### config.mk
export PLATFORM = ihp-sg13g2
export DESIGN_NAME = alu_mul_seq
export DESIGN_NICKNAME = d
export VERILOG_FILES = /design/src/rtl/alu_mul_seq.sv
export SDC_FILE = /design/constraint.sdc
export NUM_CORES = 1
export LEC_CHECK = 0
export BUFFER_PORTS_ARGS = -buffer_cell sg13g2_buf_2
export CAP_MARGIN = 10
export CORE_MARGIN = 25
export CORE_UTILIZATION = 55
export DETAILED_ROUTE_END_ITERATION = 10
export GPL_ROUTABILITY_DRIVEN = 1
export PLACE_DENSITY = 0.88
export SETUP_SLACK_MARGIN = 0.15
export SLEW_MARGIN = 40
export SYNTH_ARGS = -nofsm -noshare
export SYNTH_HDL_FRONTEND = slang
export SYNTH_HIERARCHICAL = 1
export SYNTH_SLANG_ARGS = --single-unit
export TNS_END_PERCENT = 5
### constraint.sdc
create_clock -name clk -period 2.1 [get_ports clk]
set_clock_uncertainty 0.05 [all_clocks]
set_input_delay 0.525 -clock clk [delete_from_list [all_inputs] [get_ports clk]]
set_output_delay 0.525 -clock clk [all_outputs]
set_load 0.02 [all_outputs]
### src/rtl/alu_mul_seq.sv
// Sequential 8x8 unsigned shift-and-add multiplier with valid/ready handshakes on both sides.
// The optional early-termination path is enabled with the ALU_MUL_EARLY_TERM_EN macro.
// The team's 8-bit ripple adder (adder_8bit) is kept in this file so the block is
// self-contained.

module adder_8bit (
    input  logic [7:0] A,
    input  logic [7:0] B,
    input  logic       Cin,
    input  logic       Add_mode,
    output logic [7:0] Sum,
    output logic       Cout,
    output logic       v_flag
);

    // Ripple carry chain; Add_mode=1 turns the adder into A - B (two's complement).
    always_comb begin
        logic [7:0] b_eff;
        logic       carry;
        logic       carry_into_msb;
        b_eff          = B ^ {8{Add_mode}};
        carry          = Cin ^ Add_mode;
        carry_into_msb = 1'b0;
        Sum            = 8'h00;
        for (int i = 0; i < 8; i++) begin
            if (i == 7) carry_into_msb = carry;
            Sum[i] = A[i] ^ b_eff[i] ^ carry;
            carry  = (A[i] & b_eff[i]) | (A[i] & carry) | (b_eff[i] & carry);
        end
        Cout   = carry;
        v_flag = carry ^ carry_into_msb;
    end

endmodule

module alu_mul_seq #(
    parameter int unsigned WIDTH = 8
) (
    input  logic                 clk,
    input  logic                 rst_n,
    input  logic                 in_valid,
    output logic                 in_ready,
    input  logic [WIDTH-1:0]     A,
    input  logic [WIDTH-1:0]     B,
    output logic                 out_valid,
    input  logic                 out_ready,
    output logic [2*WIDTH-1:0]   Product,
    output logic                 v_flag,
    output logic                 busy
);

    typedef enum logic [1:0] {StIdle, StCalc, StDone} state_t;

    state_t     state_q;
    logic [7:0] m_q;
    logic [7:0] acc_q;
    logic [7:0] mq_q;
    logic [3:0] cnt_q;
`ifdef ALU_MUL_EARLY_TERM_EN
    logic [7:0] mr_q;
    logic [15:0] early_prod;
`endif

    logic [7:0] add_sum;
    logic       add_cout;
    logic [7:0] acc_nxt;
    logic [7:0] mq_nxt;

    adder_8bit u_adder (
        .A        (acc_q),
        .B        (m_q),
        .Cin      (1'b0),
        .Add_mode (1'b0),
        .Sum      (add_sum),
        .Cout     (add_cout),
        .v_flag   ()
    );

    // One shift-and-add step; the carry-out lands in acc[7] so nothing is lost.
    always_comb begin
        if (mq_q[0]) begin
            {acc_nxt, mq_nxt} = {add_cout, add_sum, mq_q[7:1]};
        end else begin
            {acc_nxt, mq_nxt} = {1'b0, acc_q, mq_q[7:1]};
        end
    end

`ifdef ALU_MUL_EARLY_TERM_EN
    // Remaining multiplier bits are zero: realign the partial product as if fully shifted.
    always_comb begin
        early_prod = {acc_q, mq_q} >> (4'd8 - cnt_q);
    end
`endif

    // Control FSM with registered handshake and result outputs.
    always_ff @(posedge clk or negedge rst_n) begin
        if (!rst_n) begin
            state_q   <= StIdle;
            in_ready  <= 1'b1;
            out_valid <= 1'b0;
            busy      <= 1'b0;
            Product   <= '0;
            v_flag    <= 1'b0;
            m_q       <= 8'h00;
            acc_q     <= 8'h00;
            mq_q      <= 8'h00;
            cnt_q     <= 4'd0;
`ifdef ALU_MUL_EARLY_TERM_EN
            mr_q      <= 8'h00;
`endif
        end else begin
            unique case (state_q)
                StIdle: begin
                    if (in_valid && in_ready) begin
                        m_q      <= A;
                        mq_q     <= B;
                        acc_q    <= 8'h00;
                        cnt_q    <= 4'd0;
`ifdef ALU_MUL_EARLY_TERM_EN
                        mr_q     <= B;
`endif
                        in_ready <= 1'b0;
                        busy     <= 1'b1;
                        state_q  <= StCalc;
                    end
                end
                StCalc: begin
`ifdef ALU_MUL_EARLY_TERM_EN
                    if (mr_q == 8'h00) begin
                        Product   <= early_prod;
                        v_flag    <= |early_prod[15:8];
                        busy      <= 1'b0;
                        out_valid <= 1'b1;
                        state_q   <= StDone;
                    end else begin
                        mr_q <= mr_q >> 1;
`endif
                        acc_q <= acc_nxt;
                        mq_q  <= mq_nxt;
                        cnt_q <= cnt_q + 4'd1;
                        // Eighth step: capture the post-shift partial product.
                        if (cnt_q == 4'd7) begin
                            Product   <= {acc_nxt, mq_nxt};
                            v_flag    <= |acc_nxt;
                            busy      <= 1'b0;
                            out_valid <= 1'b1;
                            state_q   <= StDone;
                        end
`ifdef ALU_MUL_EARLY_TERM_EN
                    end
`endif
                end
                StDone: begin
                    if (out_ready) begin
                        out_valid <= 1'b0;
                        in_ready  <= 1'b1;
                        state_q   <= StIdle;
                    end
                end
                default: begin
                    state_q <= StIdle;
                end
            endcase
        end
    end

endmodule

==> impl_metrics.env, run 1 <==
export IMPL_finalInstanceArea_mm2=0.00582
export IMPL_cts_buffer_depth=2
export IMPL_routabilityCongestion=0.488
export IMPL_post_cts_resized=0
export IMPL_num_fill_cells=475
export IMPL_io_pin_count=40
export IMPL_pwr_share_clk=0.090
export IMPL_dieArea_mm2=0.0218
export IMPL_p_int_mw=2.86
export IMPL_p_switching_mw=1.34
export IMPL_hp_class="register to register"
export IMPL_grt_start_max_net_pins=20
export IMPL_comb_power_share=0.402
export IMPL_antenna_found_initial=0
export IMPL_die_h_um=148
export IMPL_setup_viol=0
export IMPL_layout_drive_gt1_share=0.171
export IMPL_grt_pass1_wl_mm=15.0
export IMPL_cts_inserted_buffers=9
export IMPL_fin_util=0.635
export IMPL_hold_buffers=0
export IMPL_core_area_mm2=0.00916
export IMPL_drc=0
export IMPL_portBuffers=39
export IMPL_p_seq_frac=0.507
export IMPL_hpwl_mm=7.35
export IMPL_cp_end_kind="register"
export IMPL_fin_crit_sh=0.858
export IMPL_reg2reg_depth=10
export IMPL_dr_pass1_iters=4
export IMPL_slew_violations=0
export IMPL_rows=25
export IMPL_min_path_cells=2
export IMPL_crit_type="register to register"
export IMPL_placed_cell_area_mm2=0.00565
export IMPL_drt_total_wl_mm=9.36
export IMPL_dp_slack_ns=0.329
export IMPL_synthCells=301
export IMPL_clkLatencyLatePin_ns=0.23
export IMPL_start_util=0.573
export IMPL_timing_hold_ws_ns=0.254
export IMPL_fin_tns_setup_ns=0
export IMPL_ys_warn_count=4
export IMPL_cts_max_level=3
export IMPL_finalHoldViolCount=0
export IMPL_drv_fanout=0
export IMPL_ant_nets=0
export IMPL_via_count=2287
export IMPL_dpl_cell_count=353
export IMPL_layout_common_cells="dfrbpq_1, buf_2, mux2_1"
export IMPL_fin_crit_ns=1.80
export IMPL_fmax_mhz=555
export IMPL_clock_root_buffer="buf_4"
export IMPL_crit_fanout=6
export IMPL_tightest_slew_ns=0.416
export IMPL_die_x_um=148
export IMPL_p_leak_nw=240
export IMPL_cellPowerDensity_mw_per_mm2=722
export IMPL_cap_viol_max_count=0
export IMPL_cts_tree="done"
export IMPL_run_status="completed"
export IMPL_grt_ovfl_total=0
export IMPL_final_common_cell="dfrbpq_1"
export IMPL_relSlewSlack=0.834
export IMPL_power_total_mw=4.20
export IMPL_syn_area_mm2=0.00525
export IMPL_num_antenna_cells=0
export IMPL_taps=0
export IMPL_rsz0062_at_grt="false"
export IMPL_grt_pass1_vias=2401
export IMPL_cp_required_ns=2.16
export IMPL_viasPerCell=6.21
export IMPL_fin_cells=368
export IMPL_synth_area_per_cell_um2=17.5
export IMPL_wl_per_cell_um=25.4
export IMPL_peakVddDrop_uv=5240
export IMPL_layout_setup_ws_ns=0.297
export IMPL_numClockSinks=50
export IMPL_grtUsageTotal=0.0603
export IMPL_switching_share=0.319
export IMPL_drtIter0Drc=224
export IMPL_area_growth_pct=10.7
export IMPL_clkTransAtPathRegs_ns=0.05
export IMPL_startpoint_type="register"
export IMPL_fin_nets=384
export IMPL_cts_setup_buffers=0
export IMPL_arrival_ns=1.86
[routing by layer]
layer	up-vias	wire length, um	GRT usage	share of wire
Metal1	1215	-	-	-
Metal2	1025	5380	0.166	0.58
Metal3	47	3660	0.0851	0.39
Metal4	0	316	0	0.034
Metal5	-	0	0	0
[critical path, cell delays in order (launching register included)]
cell,delay [ns]
dfrbpq_1,0.26
inv_1,0.09
a22oi_1,0.16
a21o_1,0.17
and4_1,0.24
a21o_2,0.16
a21o_1,0.11
xnor2_1,0.09
or4_1,0.22
a21oi_1,0.07
a21oi_1,0.08
[registers in the layout (all words and copies together) (netlist names)]
register / count
mq_q: 8
in_ready: 1
acc_q: 8
Product: 16
out_valid: 1
m_q: 8
state_q: 2
cnt_q: 4
busy: 1
v_flag: 1
[layout make-up]
type	count	area [um^2]	area share
clock inverters	6	32.7	0.00562
flip-flops and latches	50	2450	0.421
tie cells	8	58.1	0.00998
multi-input cells	212	2510	0.431
repair buffers	59	503	0.0864
inverters	24	134	0.0231
clock buffers	9	131	0.0225
[worst paths after layout]
kind	from	to	slack (ns)
setup / recovery	acc_q[1]$_DFFE_PN0P_	v_flag$_DFFE_PN0P_	0.30
hold / removal	busy$_DFFE_PN0P_	busy$_DFFE_PN0P_	0.25
setup reg to reg	acc_q[1]$_DFFE_PN0P_	v_flag$_DFFE_PN0P_	0.30
hold reg to reg	busy$_DFFE_PN0P_	busy$_DFFE_PN0P_	0.25
max in group asynchronous	rst_n	Product[5]$_DFFE_PN0P_	1.07
min in group asynchronous	rst_n	Product[8]$_DFFE_PN0P_	0.48
[power by group through the flow]
stage                     combinational [mW]  sequential (mW)  clock (mW)
final                                   1.69             2.13       0.379
after global routing                    1.86             2.18       0.423
after CTS                               1.68             2.13       0.387
after detailed placement                1.67             2.15           0
after global placement                  1.62             2.12           0
after floorplan                         1.19             2.18           0
(Power assumes the default switching activity.)
==> run 2: changes to the inputs <==
--- a/config.mk
+++ b/config.mk
@@ -7,11 +7,13 @@
 export LEC_CHECK = 0
 export BUFFER_PORTS_ARGS = -buffer_cell sg13g2_buf_2
 export CAP_MARGIN = 10
+export CELL_PAD_IN_SITES_DETAIL_PLACEMENT = 0
+export CELL_PAD_IN_SITES_GLOBAL_PLACEMENT = 1
 export CORE_MARGIN = 25
-export CORE_UTILIZATION = 55
+export CORE_UTILIZATION = 47
 export DETAILED_ROUTE_END_ITERATION = 10
 export GPL_ROUTABILITY_DRIVEN = 1
-export PLACE_DENSITY = 0.88
+export PLACE_DENSITY = 0.92
 export SETUP_SLACK_MARGIN = 0.15
 export SLEW_MARGIN = 40
 export SYNTH_ARGS = -nofsm -noshare
==> impl_metrics.env, run 2 (synthesis results as in run 1) <==
export IMPL_cts_buffer_depth=2
export IMPL_slew_violations=0
export IMPL_final_common_cell="dfrbpq_1"
export IMPL_dr_pass1_iters=4
export IMPL_drv_fanout=0
export IMPL_worstHoldStart="cnt_q[3]$_DFFE_PN0P_"
export IMPL_arrival_ns=1.83
export IMPL_fmax_mhz=566
export IMPL_dr_wl_metal3_mm=4.10
export IMPL_cts_tree="done"
export IMPL_wl_metal2_mm=5.17
export IMPL_grt_start_max_net_pins=20
export IMPL_wl_per_cell_um=25.7
export IMPL_run_status="completed"
export IMPL_relSlewSlack=0.851
export IMPL_layout_common_cells="dfrbpq_1, mux2_1, buf_2"
export IMPL_cp_required_ns=2.16
export IMPL_portBuffers=39
export IMPL_drc=0
export IMPL_cp_end_kind="register"
export IMPL_peakVddDrop_uv=5140
export IMPL_finalHoldViolCount=0
export IMPL_num_antenna_cells=0
export IMPL_viasPerCell=6.26
export IMPL_cts_inserted_buffers=9
export IMPL_num_fill_cells=591
export IMPL_fin_crit_sh=0.841
export IMPL_ant_nets=0
export IMPL_rows=27
export IMPL_reg2reg_from="acc_q[1]$_DFFE_PN0P_"
export IMPL_clkTransAtPathRegs_ns=0.06
export IMPL_grt_pass1_wl_mm=15.3
export IMPL_die_h_um=156
export IMPL_fin_crit_ns=1.77
export IMPL_core_area_mm2=0.0107
export IMPL_power_total_mw=4.21
export IMPL_crit_type="register to register"
export IMPL_cellPowerDensity_mw_per_mm2=719
export IMPL_area_growth_pct=11.4
export IMPL_fin_util=0.546
export IMPL_crit_fanout=6
export IMPL_p_leak_nw=334
export IMPL_hpwl_mm=7.46
export IMPL_rr_endpoint="v_flag$_DFFE_PN0P_"
export IMPL_grt_ovfl_total=0
export IMPL_numClockSinks=50
export IMPL_hold_path_end="cnt_q[3]$_DFFE_PN0P_"
export IMPL_fin_tns_setup_ns=0
export IMPL_dieArea_mm2=0.0243
export IMPL_antenna_found_initial=0
export IMPL_largest_reg_flops=16
export IMPL_rsz0062_at_grt="false"
export IMPL_drt_total_wl_mm=9.60
export IMPL_drtIter0Drc=225
export IMPL_start_util=0.490
export IMPL_grt_pass1_vias=2417
export IMPL_die_x_um=156
export IMPL_cts_max_level=3
export IMPL_taps=0
export IMPL_rrSetupSlack_ns=0.33
export IMPL_layout_drive_gt1_share=0.163
export IMPL_regMostFlops="Product"
export IMPL_hold_buffers=0
export IMPL_setup_viol=0
export IMPL_reg2reg_depth=10
export IMPL_grtUsageTotal=0.0561
export IMPL_via_count=2341
export IMPL_fin_nets=390
export IMPL_clkLatencyLatePin_ns=0.24
export IMPL_startpoint_type="register"
export IMPL_hp_class="register to register"
export IMPL_cap_viol_max_count=0
export IMPL_routabilityCongestion=0.483
export IMPL_metal4_length_um=325
export IMPL_clock_root_buffer="buf_4"
export IMPL_io_pin_count=40
export IMPL_min_path_cells=2
export IMPL_tightest_slew_ns=0.373
==> run 2: worst max-delay path, cell delays in order (launching register included) <==
cell	delay, ns
dfrbpq_1	0.25
inv_1	0.09
a22oi_1	0.16
a21o_1	0.16
and4_1	0.24
a21o_2	0.16
a21o_1	0.11
xnor2_1	0.08
or4_1	0.22
a21oi_1	0.07
a21oi_1	0.07
==> run 2: area by class of cell <==
type / count / area, um^2 / area share
Clock buffer: 9 / 131 / 0.0223
Tie cell: 8 / 58.1 / 0.00992
Inverter: 24 / 134 / 0.0229
Timing Repair Buffer: 65 / 543 / 0.0927
Multi-Input combinational cell: 212 / 2510 / 0.428
Sequential cell: 50 / 2450 / 0.418
Clock inverter: 6 / 32.7 / 0.00558
==> run 2: how the worst max path moves through the flow <==
stage	depth (start not counted)	endpoint	startpoint	slack, ns
global route	10	v_flag$_DFFE_PN0P_	acc_q[1]$_DFFE_PN0P_	0.15
floorplan	11	v_flag$_DFFE_PN0P_	m_q[1]$_DFFE_PN0P_	0.51
CTS	10	v_flag$_DFFE_PN0P_	acc_q[1]$_DFFE_PN0P_	0.33
finish	10	v_flag$_DFFE_PN0P_	acc_q[1]$_DFFE_PN0P_	0.33
detailed placement	10	v_flag$_DFFE_PN0P_	acc_q[1]$_DFFE_PN0P_	0.33
global placement	10	v_flag$_DFFE_PN0P_	acc_q[1]$_DFFE_PN0P_	0.41
==> run 2: routing by layer <==
metal   share of wire  GRT usage
Metal2           0.54      0.147
Metal5              0          0
Metal3           0.43     0.0839
Metal4          0.034   0.000946
==> run 2: through the flow <==
stage | instance area [um^2] | worst slack (ns) | cells | hold slack (ns)
CTS | 5830 | 0.327 | 371 | 0.259
floorplan | 5310 | 0.512 | 308 | 0.222
finish | 5860 | 0.333 | 374 | 0.259
detailed placement | 5670 | 0.332 | 356 | 0.243
global placement | 5670 | 0.410 | 356 | 0.238
global route | 5860 | 0.154 | 374 | 0.275
==> run 2: power by group <==
part	switching, mW	internal (mW)
registers	0.259	1.88
clock network	0.212	0.167
logic	0.864	0.830
==> run 2: what timing repair did <==
| item | in CTS | in global routing |
|---|---|---|
| resized for setup | 0 | 0 |
| endpoints found under the setup margin | 0 | 1 |
| setup buffers | 0 | 3 |
| endpoints found under the hold margin | 0 | 0 |
